[src/rtl/ulpi_phy_frontend.sv]
// ULPI link-side front end: PHY/core reset sequencing, bus direction and
// turnaround, registered ULPI traffic, and per-channel LED activity stretchers.

module ulpi_led_stretch #(
  parameter int LED_HOLD = 3000000
) (
  input  logic clk_i,
  input  logic rst_i,
  input  logic act_i,
  output logic led_o
);
  localparam int CW = (LED_HOLD > 1) ? $clog2(LED_HOLD) : 1;

  logic [CW-1:0] cnt;
  logic          act_q;

  // Reload from the registered strobe so the flag covers the first lit cycle
  // and a retrigger never lets the output dip.
  always_ff @(posedge clk_i or negedge rst_i) begin
    if (!rst_i) begin
      act_q <= 1'b0;
      cnt   <= '0;
    end else begin
      act_q <= act_i;
      if (act_q)           cnt <= CW'(LED_HOLD - 1);
      else if (cnt != '0)  cnt <= cnt - 1'b1;
    end
  end

  assign led_o = act_q | (cnt != '0);
endmodule

module ulpi_phy_frontend #(
  parameter int DATA_W          = 8,
  parameter int PHY_RST_CYCLES  = 64,
  parameter int WAIT_TIMEOUT    = 4096,
  parameter int CORE_RST_CYCLES = 16,
  parameter int NUM_LEDS        = 8,
  parameter int LED_HOLD        = 3000000
) (
  input  logic              clk_i,
  input  logic              rst_i,
  input  logic [DATA_W-1:0] ulpi_data_i,
  output logic [DATA_W-1:0] ulpi_data_o,
  output logic              ulpi_data_oe_o,
  input  logic              ulpi_dir_i,
  input  logic              ulpi_nxt_i,
  output logic              ulpi_stp_o,
  output logic              phy_rst_no,
  output logic              core_rst_o,
  output logic [DATA_W-1:0] core_data_o,
  output logic              core_dir_o,
  output logic              core_nxt_o,
  output logic              core_turnaround_o,
  input  logic [DATA_W-1:0] core_data_i,
  input  logic              core_stp_i,
  input  logic [NUM_LEDS-1:0] activity_i,
  output logic [NUM_LEDS-1:0] leds_o,
  output logic [3:0]        phy_retry_o,
  output logic              ready_o
);
  localparam int MAX_PC  = (PHY_RST_CYCLES > CORE_RST_CYCLES) ? PHY_RST_CYCLES : CORE_RST_CYCLES;
  localparam int CNT_MAX = (WAIT_TIMEOUT > MAX_PC) ? WAIT_TIMEOUT : MAX_PC;
  localparam int CNT_W   = (CNT_MAX > 1) ? $clog2(CNT_MAX) : 1;

  localparam logic [1:0] ST_PHY_RST  = 2'd0;
  localparam logic [1:0] ST_WAIT_PHY = 2'd1;
  localparam logic [1:0] ST_CORE_RST = 2'd2;
  localparam logic [1:0] ST_RUN      = 2'd3;

  logic [1:0]       state, state_nxt;
  logic [CNT_W-1:0] cnt;
  logic             dir_lo_q;
  logic             timeout;
  logic             dir_prev;

  always_comb begin
    state_nxt = state;
    timeout   = 1'b0;
    case (state)
      ST_PHY_RST:
        if (cnt == CNT_W'(PHY_RST_CYCLES - 1)) state_nxt = ST_WAIT_PHY;
      ST_WAIT_PHY:
        // dir low on two consecutive samples wins over a same-cycle timeout
        if (dir_lo_q && !ulpi_dir_i) state_nxt = ST_CORE_RST;
        else if (cnt == CNT_W'(WAIT_TIMEOUT - 1)) begin
          state_nxt = ST_PHY_RST;
          timeout   = 1'b1;
        end
      ST_CORE_RST:
        if (cnt == CNT_W'(CORE_RST_CYCLES - 1)) state_nxt = ST_RUN;
      default: state_nxt = ST_RUN;
    endcase
  end

  always_ff @(posedge clk_i or negedge rst_i) begin
    if (!rst_i) begin
      state       <= ST_PHY_RST;
      cnt         <= '0;
      dir_lo_q    <= 1'b0;
      phy_retry_o <= 4'd0;
    end else begin
      state    <= state_nxt;
      if (state_nxt != state)   cnt <= '0;
      else if (state != ST_RUN) cnt <= cnt + 1'b1;
      dir_lo_q <= (state == ST_WAIT_PHY) && (state_nxt == ST_WAIT_PHY) && !ulpi_dir_i;
      if (timeout && phy_retry_o != 4'hF) phy_retry_o <= phy_retry_o + 4'd1;
    end
  end

  // Pad-side drive follows the next state so stp/data line up with state.
  always_ff @(posedge clk_i or negedge rst_i) begin
    if (!rst_i) begin
      ulpi_data_o <= '0;
      ulpi_stp_o  <= 1'b1;
      core_data_o <= '0;
      core_dir_o  <= 1'b0;
      core_nxt_o  <= 1'b0;
      dir_prev    <= 1'b0;
    end else begin
      ulpi_data_o <= (state_nxt == ST_RUN) ? core_data_i : '0;
      ulpi_stp_o  <= (state_nxt == ST_RUN)      ? core_stp_i :
                     (state_nxt == ST_CORE_RST) ? 1'b0 : 1'b1;
      core_data_o <= ulpi_data_i;
      core_dir_o  <= ulpi_dir_i;
      core_nxt_o  <= ulpi_nxt_i;
      dir_prev    <= core_dir_o;
    end
  end

  assign core_turnaround_o = core_dir_o ^ dir_prev;
  assign ulpi_data_oe_o    = (state == ST_RUN) & ~ulpi_dir_i;
  assign phy_rst_no        = (state != ST_PHY_RST);
  assign core_rst_o        = (state != ST_RUN);
  assign ready_o           = (state == ST_RUN);

  for (genvar i = 0; i < NUM_LEDS; i++) begin : g_led
    ulpi_led_stretch #(.LED_HOLD(LED_HOLD)) u_led (
      .clk_i (clk_i),
      .rst_i (rst_i),
      .act_i (activity_i[i]),
      .led_o (leds_o[i])
    );
  end
endmodule

[config.mk]
export PLATFORM = asap7
export DESIGN_NAME = ulpi_phy_frontend
export DESIGN_NICKNAME = d
export VERILOG_FILES = /design/src/rtl/ulpi_phy_frontend.sv
export SDC_FILE = /design/constraint.sdc
export NUM_CORES = 1
export LEC_CHECK = 0
export ABC_AREA = 1
export BUFFER_PORTS_ARGS = -buffer_cell BUFx2_ASAP7_75t_R
export CAP_MARGIN = 40
export CELL_PAD_IN_SITES_DETAIL_PLACEMENT = 1
export CELL_PAD_IN_SITES_GLOBAL_PLACEMENT = 2
export CORE_MARGIN = 1
export CORE_UTILIZATION = 48
export CORNER = TC
export CTS_BUF_LIST = BUFx8_ASAP7_75t_R
export DETAILED_ROUTE_END_ITERATION = 10
export GPL_TIMING_DRIVEN = 1
export HOLD_SLACK_MARGIN = 5.0
export PLACE_DENSITY = 0.95
export SYNTH_ARGS = -nofsm -noshare
export SYNTH_HDL_FRONTEND = slang
export SYNTH_SLANG_ARGS = --single-unit
[constraint.sdc]
# times in ps, capacitances in fF
create_clock -name clk_i -period 650 [get_ports clk_i]
set_input_delay 130 -clock clk_i [delete_from_list [all_inputs] [get_ports clk_i]]
set_output_delay 130 -clock clk_i [all_outputs]
set_load 3 [all_outputs]
==> results of run 1 <==
[cells in the mapped netlist, types with 7 or more instances]
| master | instances | area, um2 |
|---|---|---|
| INVx1 | 133 | 5.82 |
| XOR2x2 | 59 | 9.46 |
| OR2x2 | 7 | 0.612 |
| XNOR2x2 | 39 | 6.25 |
| NOR3x1 | 16 | 2.57 |
| NOR2x2 | 23 | 3.35 |
| AO21x1 | 94 | 8.22 |
| AND4x1 | 8 | 0.816 |
| OA21x2 | 19 | 1.94 |
| NAND3x2 | 10 | 2.92 |
| NAND2x1 | 116 | 10.1 |
| NOR2x1 | 109 | 9.54 |
| DFFASRHQNx1 | 223 | 84.5 |
| NAND2x2 | 13 | 1.90 |
| OR3x1 | 24 | 2.10 |
| BUFx2 | 26 | 1.90 |
| OAI21x1 | 60 | 7.00 |
| NAND3x1 | 29 | 4.65 |
| AND3x1 | 45 | 3.94 |
| AND2x2 | 44 | 3.85 |
| AOI21x1 | 38 | 4.43 |
[registers in the layout, indices dropped and copies added (netlist names)]
name,cells
core_dir_o,1
ulpi_stp_o,1
ulpi_data_o,8
dir_lo_q,1
core_nxt_o,1
phy_retry_o,4
g_led.u_led.act_q,8
state,2
core_data_o,8
cnt,12
dir_prev,1
g_led.u_led.cnt,176
[power groups by stage]
stage                     registers (W)  logic (W)  clock network [W]
after floorplan                0.000346  0.0000942                  0
after global placement         0.000349   0.000112                  0
after detailed placement       0.000350   0.000114                  0
after CTS                      0.000343   0.000114           0.000341
after global routing           0.000343   0.000120           0.000356
final                          0.000342   0.000113           0.000335
[layout make-up]
cell class / instances / area [um2]
timing repair buffer: 68 / 5.15
sequential: 223 / 84.5
tie: 223 / 9.75
fill: 2440 / 167
tap: 142 / 4.14
clock inverter: 17 / 0.904
multi-input combinational: 766 / 86.1
inverter: 137 / 6.12
clock buffer: 35 / 6.12
[worst reg2reg max path: stages, from the launching register on]
cell and delay (ps):
DFFASRHQNx1 80, INVx4 22, NOR2x1 17, NAND3x1 22, INVx1 13, AOI21x1 27
NAND3x2 15, OAI21x1 106, NOR3x1 57
[layer usage]
metal	vias to the layer above	wire, um	global-route usage, %
M6	0	0	0
M4	75	171	1.86
M1	4036	-	-
M3	313	1500	16.9
M5	0	64	1.47
M2	6008	1110	17.3
M7	-	0	0
[cell usage in the layout, fill, tap and decap left out, types with 24 or more instances in the layout]
cell         count
DFFASRHQNx1    223
AND2x2          44
AO21x1          94
XOR2x2          59
OR3x1           24
NAND3x1         29
INVx1          140
BUFx2           63
NOR2x1         109
AND3x1          45
NAND2x1        116
BUFx8           35
AOI21x1         38
TIEHIx1        223
OAI21x1         60
XNOR2x2         39
[per-stage QoR]
stage	cells	hold WS, ps
after global routing	1611	40.9
final	1611	44.7
after CTS	1611	42.7
after detailed placement	1559	56.3
after floorplan	1384	53.8
after global placement	1559	55.9
[final timing paths]
kind | from | to | cells after the start
worst max-delay path | g_led[4].u_led.cnt[4] | leds_o[4] | 10
worst min-delay path | rst_i | ulpi_data_o[4] | 1
worst max register to register | state[0] | cnt[11] | 8
worst min register to register | phy_retry_o[3] | phy_retry_o[3] | 1
max in group asynchronous | rst_i | core_data_o[5] | 2
min in group clk_i | activity_i[3] | g_led[3].u_led.act_q | 1
[kinds of logic after synthesis]
family | share of synthesized area, %
compound gates | 12.5
xor+xnor | 8.84
buf+inv | 5.11
flops | 47.0
other cells | 0.0243
simple gates | 26.5
==> out/metrics.cfg, run 1 <==
[critical_path]
crit_fanout=5
cp_cell_sequence=NAND2x1, NOR2x1, NAND2x2, NOR2x2, NAND2x2, NOR2x1, NAND2x2, NOR2x2, NAND2x1, BUFx2
crit_family=simple AND/OR/NAND/NOR gates
path_buf_inv=1
crit_path_end_kind=output port
critical-path-max-stage-delay_ps=73
cp-start-kind=flip-flop
required_ps=520
crit_slowest_cell=DFFASRHQNx1
rrSetupSlack_ps=277
worstPathArrival_ps=384
crit_top_cell=NAND2x2
crit_type=reg2out

[final_layout]
antenna_cells=0
nNetsFinal=1477
drive_above_1_share_pct=23.2
fin_area_um2=203
fin_util_pct=54.9
synthToLayoutAreaGrowth_pct=12.8

[logic_synthesis]
netlist_instances=1162
synth-seq-cells=223
async_flop_share_pct=100
syn_area_per_cell_um2=0.155
synth_warnings=1
synth-main-ff-cell=DFFASRHQNx1
synthesis.area_um2=180
ys_types=37
synth-seq-area-share_pct=47.0

[grt]
grt_pass1_wl_um=4850
gr-total-overflow=0
grt_start_max_net_pins=106
grtUsageTotal_pct=7.72
grt_pass1_vias=10646

[detailed_routing]
drt-wirelength-per-cell_um=1.77
first_iter_violations=270
drc=0
viasPerCell=6.48
ant_nets=0
wl_um=2840
num_vias=10432
dr.pass1.iters=4

[timing]
finalClockSkew_ps=5.31
rsz0062_at_grt=false
timing.final.ws_setup_ps=136
finalSetupViolCount=0
slew_violations=0
worst_pin_slew_ps=280
min_period_ps=514
fin_crit_sh_pct=79.1
hold_violations=0
fmax_ghz=1.94
relSlewSlack_pct=12.6
tns_ps=0

[power]
seq_power_share_pct=43.3
power_frac_clock_pct=42.4
pwr-share-comb_pct=14.3
swShare_pct=29.7
p_leak_nw=151
power_w=0.000790
power.net_switching_w=0.000235
p_int_w=0.000555
irDropWorstVdd_v=0.00160
power_density_nw_per_um2=3900

[floorplanning]
io_pins=65
die_w_um=21.4
start_util_pct=48.7
rows=71
die-area_um2=456
die_h_um=21.4
coreArea_um2=370

[place]
place_ws_ps=222
gp_congestion=0.540
io_buffers=64
place_area_um2=196
dp_hpwl_um=1990

[clocking]
postCtsHoldBufs=0
clock-root-buffer=BUFx8
clock_latency_ps=83
ctsResizeCount=0
cts.sinks=223
cts.clk_slew.worst_paths_ps=15
cts_tree=done
clockBufferDepth=3
cts_max_level=1
numCtsBuffers=29
post-cts-setup-buffer-count=0

[outcome]
status=completed

[run]
cap_violations=0

[hold_path]
hp-class=in2async

No activity file was read; power rests on OpenSTA's default activity.
==> run 2: changes to the inputs <==
--- a/config.mk
+++ b/config.mk
@@ -5,19 +5,19 @@
 export SDC_FILE = /design/constraint.sdc
 export NUM_CORES = 1
 export LEC_CHECK = 0
-export ABC_AREA = 1
+export ABC_AREA = 0
 export BUFFER_PORTS_ARGS = -buffer_cell BUFx2_ASAP7_75t_R
 export CAP_MARGIN = 40
 export CELL_PAD_IN_SITES_DETAIL_PLACEMENT = 1
 export CELL_PAD_IN_SITES_GLOBAL_PLACEMENT = 2
 export CORE_MARGIN = 1
-export CORE_UTILIZATION = 48
+export CORE_UTILIZATION = 40
 export CORNER = TC
 export CTS_BUF_LIST = BUFx8_ASAP7_75t_R
 export DETAILED_ROUTE_END_ITERATION = 10
 export GPL_TIMING_DRIVEN = 1
 export HOLD_SLACK_MARGIN = 5.0
-export PLACE_DENSITY = 0.95
+export PLACE_DENSITY = 0.88
 export SYNTH_ARGS = -nofsm -noshare
 export SYNTH_HDL_FRONTEND = slang
 export SYNTH_SLANG_ARGS = --single-unit
==> constraint.sdc (replaced) <==
# times in ps, capacitances in fF
create_clock -name clk_i -period 415 [get_ports clk_i]
set_input_delay 83 -clock clk_i [delete_from_list [all_inputs] [get_ports clk_i]]
set_output_delay 83 -clock clk_i [all_outputs]
set_load 3 [all_outputs]
==> run 2 against run 1 <==
  * Critical path depth fell by 5
  * Via count increased by 8.6%
  * Worst setup slack got worse by 130 ps
  * Synthesized area down 4.5%
  * Clock skew grew 1.1 ps
  * Die area increased by 13%
  * Global-route usage decreased by 0.42 points
  * Power rose by 38%
  * Final area fell by 0.98%
  * Critical endpoint is now leds_o[6]
==> out/metrics.cfg, run 2 <==
[final_layout]
drive_above_1_share_pct=26.6
multi_input_area_um2=80.5
final_cell_mix=DFFASRHQNx1, TIEHIx1, NAND2x1
reg_top3=g_led.u_led.cnt (176), cnt (12)
top_register=g_led.u_led.cnt
instances_no_fill=1644
antenna_cells=0
seq_area_um2=84.5
synthToLayoutAreaGrowth_pct=17.0
nNetsFinal=1502
fin_area_um2=201
largest_register_ff_count=176
fill_cells=2731

[logic_synthesis]
yosysTopAreaCellShare_pct=49.2
ys_types=32
synthesis.area_um2=172
synth_most_common_cell=DFFASRHQNx1
synth_area_leaders=DFFASRHQNx1, NAND2x1, XNOR2x2
syn_area_per_cell_um2=0.151
async_flop_share_pct=100
netlist_instances=1135
synth-seq-area-share_pct=49.2
yosys-top-cells-count=DFFASRHQNx1, NAND2x1, INVx1
synth_top_area_cell=DFFASRHQNx1
synth-main-ff-cell=DFFASRHQNx1
synth_warnings=1
synth-seq-cells=223

[grt]
grtUsageTotal_pct=7.30
grt_pass1_wl_um=5120
gr-total-overflow=0
grt_start_max_net_pins=73
grt_pass1_vias=10932

[detailed_routing]
drc=0
first_iter_violations=295
dr.pass1.iters=4
num_vias=11328
drt-wirelength-per-cell_um=1.89
wl_um=3120
ant_nets=0
viasPerCell=6.89

[critical_path]
crit_slowest_cell=DFFASRHQNx1
cp_cell_sequence=AND5x2, AND3x4, NAND2x2, OR2x2, BUFx2
rrSetupSlack_ps=69
crit_path_end_kind=output port
worstPathArrival_ps=323
crit_type=reg2out
crit_family=simple AND/OR/NAND/NOR gates
path_buf_inv=1
critical-path-max-stage-delay_ps=71
required_ps=332
crit_fanout=8
cp-start-kind=flip-flop

[timing]
hold_violations=0
rsz0062_at_grt=true
timing.final.ws_setup_ps=9.00
min_period_ps=406
slew_violations=0
fin_crit_sh_pct=97.8
worst_pin_slew_ps=198
finalClockSkew_ps=6.38
finalSetupViolCount=0
relSlewSlack_pct=38.3
fmax_ghz=2.46
tns_ps=0

[clocking]
clock_latency_ps=85
cts.sinks=223
clockBufferDepth=3
cts_tree=done
cts.clk_slew.worst_paths_ps=15
clock-root-buffer=BUFx8
numCtsBuffers=28
cts_max_level=1

[outcome]
status=completed

[place]
place_ws_ps=51.9
io_buffers=64
dp_hpwl_um=2130
placed_cells=1551
place_area_um2=189
gp_congestion=0.533

[power]
power_density_nw_per_um2=5420
p_leak_nw=154
irDropWorstVdd_v=0.00234

[floorplanning]
die-area_um2=516
die_w_um=22.7
start_util_pct=40.5
io_pins=65
rows=76
die_h_um=22.7
coreArea_um2=424

[run]
cap_violations=0

[hold_path]
hp-class=in2async

-- run 2: changes by cell type after synthesis, moves of 26 or more --
cell and delta:
AND4x1 +60, XOR2x2 -39, AND5x1 +26, AO21x1 -37, AND3x1 +53, NOR2x1 -81, INVx1 -26
-- run 2: path summary, 6_finish.rpt --
kind / from / end / depth (start not counted)
setup / recovery: g_led[6].u_led.cnt[12] / leds_o[6] / 5
min in group clk_i: activity_i[5] / g_led[5].u_led.act_q / 2
hold reg to reg: g_led[2].u_led.cnt[21] / g_led[2].u_led.cnt[21] / 1
setup reg to reg: cnt[1] / cnt[3] / 5
max in group asynchronous: rst_i / g_led[1].u_led.cnt[2] / 3
hold / removal: rst_i / g_led[6].u_led.cnt[7] / 2
-- run 2: layer usage --
layer | global-route usage [%] | wire [um] | vias up
M7 | 0 | 0 | -
M6 | 0 | 0 | 0
M5 | 1.47 | 72 | 0
M4 | 1.85 | 195 | 71
M3 | 15.5 | 1600 | 347
M2 | 16.7 | 1250 | 6567
M1 | - | - | 4343
-- run 2: where the power goes --
part           switching [W]  internal, W  total (W)
Clock               0.000230     0.000277   0.000507
Combinational      0.0000567    0.0000295  0.0000863
Sequential        0.00000839     0.000487   0.000496
Total               0.000295     0.000794    0.00109
-- run 2: what timing repair did --
| item | 4_1_cts | 5_1_grt |
|---|---|---|
| endpoints found under the setup margin | 6 | 7 |
| setup buffers | 5 | 20 |
| resized for setup | 9 | 9 |
| hold endpoints to repair | 20 | 0 |
| pin swaps | 2 | 1 |
| hold buffers | 19 | 0 |
-- run 2: kinds of logic after synthesis --
kind of cell / after synthesis / share of synthesized area (%)
and+or+nand+nor: 483 / 26.3
DFF: 223 / 49.2
AOI/OAI and AO/OA: 200 / 12.5
buffers and inverters: 148 / 4.54
xor gates and xnor gates: 80 / 7.47
other: 1 / 0.0255
-- run 2: through the flow --
step                utilization, %  hold WS (ps)  power (W)
global placement              44.6          57.3   0.000585
global route                  47.3          8.29    0.00113
detailed placement            44.6          57.2   0.000586
CTS                           46.8          9.62    0.00110
floorplan                        -          54.9   0.000557
finish                        47.3          15.1    0.00109
-- run 2: cell type report --
cell class / instances / area share (%)
Inverter: 107 / 2.33
Tie cell: 223 / 4.86
Sequential cell: 223 / 42.1
Timing Repair Buffer: 127 / 5.08
Clock inverter: 16 / 0.436
Tap cell: 152 / 2.21
Multi-Input combinational cell: 763 / 40.1
Clock buffer: 33 / 2.88
==> run 3: changes to the inputs <==
--- a/config.mk
+++ b/config.mk
@@ -18,6 +18,7 @@
 export GPL_TIMING_DRIVEN = 1
 export HOLD_SLACK_MARGIN = 5.0
 export PLACE_DENSITY = 0.88
+export RECOVER_POWER = 50
 export SYNTH_ARGS = -nofsm -noshare
 export SYNTH_HDL_FRONTEND = slang
 export SYNTH_SLANG_ARGS = --single-unit
==> run 3 against run 2 <==
  * Final cell count stayed put
  * Critical endpoint unchanged
  * Largest power group unchanged
  * Worst setup slack better by 0.47 ps
  * Highest routed layer unchanged
  * Utilization is 0.093 points lower
  * The flow now finishes with violations (slew limit)
  * Clock skew is 0.19 ps lower
==> out/metrics.cfg, run 3 (synthesized netlist as in run 2, its figures left out) <==
[outcome]
violations=slew limit
status=finished with violations

[detailed_routing]
drc=0
dr.pass1.iters=4
wl_um=3120
drt-wirelength-per-cell_um=1.90
viasPerCell=6.89
num_vias=11323
first_iter_violations=283
ant_nets=0

[critical_path]
reg2reg_depth=5
rrSetupSlack_ps=69
cp-start-kind=flip-flop
worstPathArrival_ps=323
timing.rr.end=cnt[3]
crit_type=reg2out
r2r-start=cnt[1]
crit_path_end_kind=output port
cp_cell_sequence=AND5x2, AND3x4, NAND2x2, OR2x2, BUFx2
crit_slowest_cell=DFFASRHQNx1
critical-path-max-stage-delay_ps=75
crit_fanout=8
required_ps=332

[power]
seq_power_share_pct=45.6
irDropWorstVdd_v=0.00234
pwr-share-comb_pct=7.8
power_frac_clock_pct=46.6
swShare_pct=27.1
power_density_nw_per_um2=5430
power.net_switching_w=0.000295
p_int_w=0.000793
p_leak_nw=153

[hold_path]
hold_end=g_led[5].u_led.act_q
hold_path_depth=2
hold_path_startpoint=activity_i[5]
hp-class=in2reg

[timing]
rsz0062_at_grt=true
finalClockSkew_ps=6.19
fin_crit_sh_pct=97.7
hold_violations=0
timing.final.ws_setup_ps=9.47
relSlewSlack_pct=-13.6
min_period_ps=406
finalSetupViolCount=0
worst_pin_slew_ps=364
fmax_ghz=2.47
slew_violations=73

[final_layout]
final_cell_mix=DFFASRHQNx1, TIEHIx1, NAND2x1
fill_cells=2737
antenna_cells=0
drive_above_1_share_pct=26.6
synthToLayoutAreaGrowth_pct=16.7
nNetsFinal=1502
reg_top3=g_led.u_led.cnt (176), cnt (12)
top_register=g_led.u_led.cnt
largest_register_ff_count=176
fin_area_um2=200

[floorplanning]
start_util_pct=40.5
die_w_um=22.7
coreArea_um2=424
die_h_um=22.7
rows=76
die-area_um2=516
io_pins=65

[run]
cap_violations=0

[grt]
grt_pass1_vias=10932
busiest_layer=M2
use_m2_pct=16.7
grt_util_m3_pct=15.5
gr-total-overflow=0
grt_start_max_net_pins=73
grt_use_m4_pct=1.85
grtUsageTotal_pct=7.30
grt_pass1_wl_um=5120

[clocking]
cts_tree=done
clockBufferDepth=3
numCtsBuffers=28
clock-root-buffer=BUFx8
cts.clk_slew.worst_paths_ps=15
clock_latency_ps=85
cts.sinks=223
cts_max_level=1

[place]
dp_hpwl_um=2130
io_buffers=64
place_ws_ps=51.9
place_area_um2=189
gp_congestion=0.533

-- run 3: per-stage QoR --
step	TNS (ps)	power [W]	hold WS, ps	utilization (%)	instances
2_1_floorplan	0	0.000557	54.9	-	1357
3_3_place_gp	0	0.000585	57.3	44.6	1551
3_5_place_dp	0	0.000586	57.2	44.6	1551
4_1_cts	0	0.00110	9.62	46.8	1624
5_1_grt	-4.50	0.00113	8.29	47.2	1644
6_report	0	0.00109	15.3	47.2	1644
-- run 3: power groups by stage --
| stage | Combinational (W) | Clock (W) | Sequential, W |
|---|---|---|---|
| detailed placement | 0.0000777 | 0 | 0.000508 |
| floorplan | 0.0000503 | 0 | 0.000507 |
| CTS | 0.0000825 | 0.000519 | 0.000496 |
| global placement | 0.0000771 | 0 | 0.000508 |
| finish | 0.0000850 | 0.000506 | 0.000496 |
| global route | 0.0000911 | 0.000542 | 0.000496 |
-- run 3: worst max-delay path, delay by kind of cell, from the launching register on --
kind | cells | cell delay (ps)
and+or+nand+nor | 4 | 136
buffers and inverters | 1 | 24
DFF | 1 | 75
-- run 3: area by class of cell --
cell class	instances	area, um2	share of cell area, %
flip-flops and latches	223	84.5	42.2
multi-input cells	763	80.5	40.2
repair buffers	127	9.81	4.90
tie cells	223	9.75	4.87
clock buffers	33	5.77	2.88
inverters	107	4.68	2.34
well taps	152	4.43	2.21
clock inverters	16	0.875	0.437
-- run 3: worst max-delay path by stage --
stage                                       from  depth (start not counted)  slack, ps        end
after floorplan            g_led[3].u_led.cnt[1]                          6         64  leds_o[3]
after global placement    g_led[6].u_led.cnt[10]                          5         59  leds_o[6]
after detailed placement  g_led[6].u_led.cnt[10]                          5         52  leds_o[6]
after CTS                  g_led[1].u_led.cnt[1]                          5        0.9  leds_o[1]
after global routing      g_led[6].u_led.cnt[11]                          5         -5  leds_o[6]
final                     g_led[6].u_led.cnt[11]                          5          9  leds_o[6]
-- run 3: routing by layer --
metal	part of all wire (%)	up-vias	wire [um]
M5	2.3	0	71
M4	6.4	69	198
M1	-	4343	-
M6	0	0	0
M7	0	-	0
M2	40	6574	1250
M3	51	337	1600
-- run 3: repair_timing --
action / CTS / global route
setup endpoints to repair: 6 / 7
setup buffers: 5 / 20
hold buffers: 19 / 0
pin swaps: 2 / 1
gates resized for setup: 9 / 9
hold endpoints to repair: 20 / 0
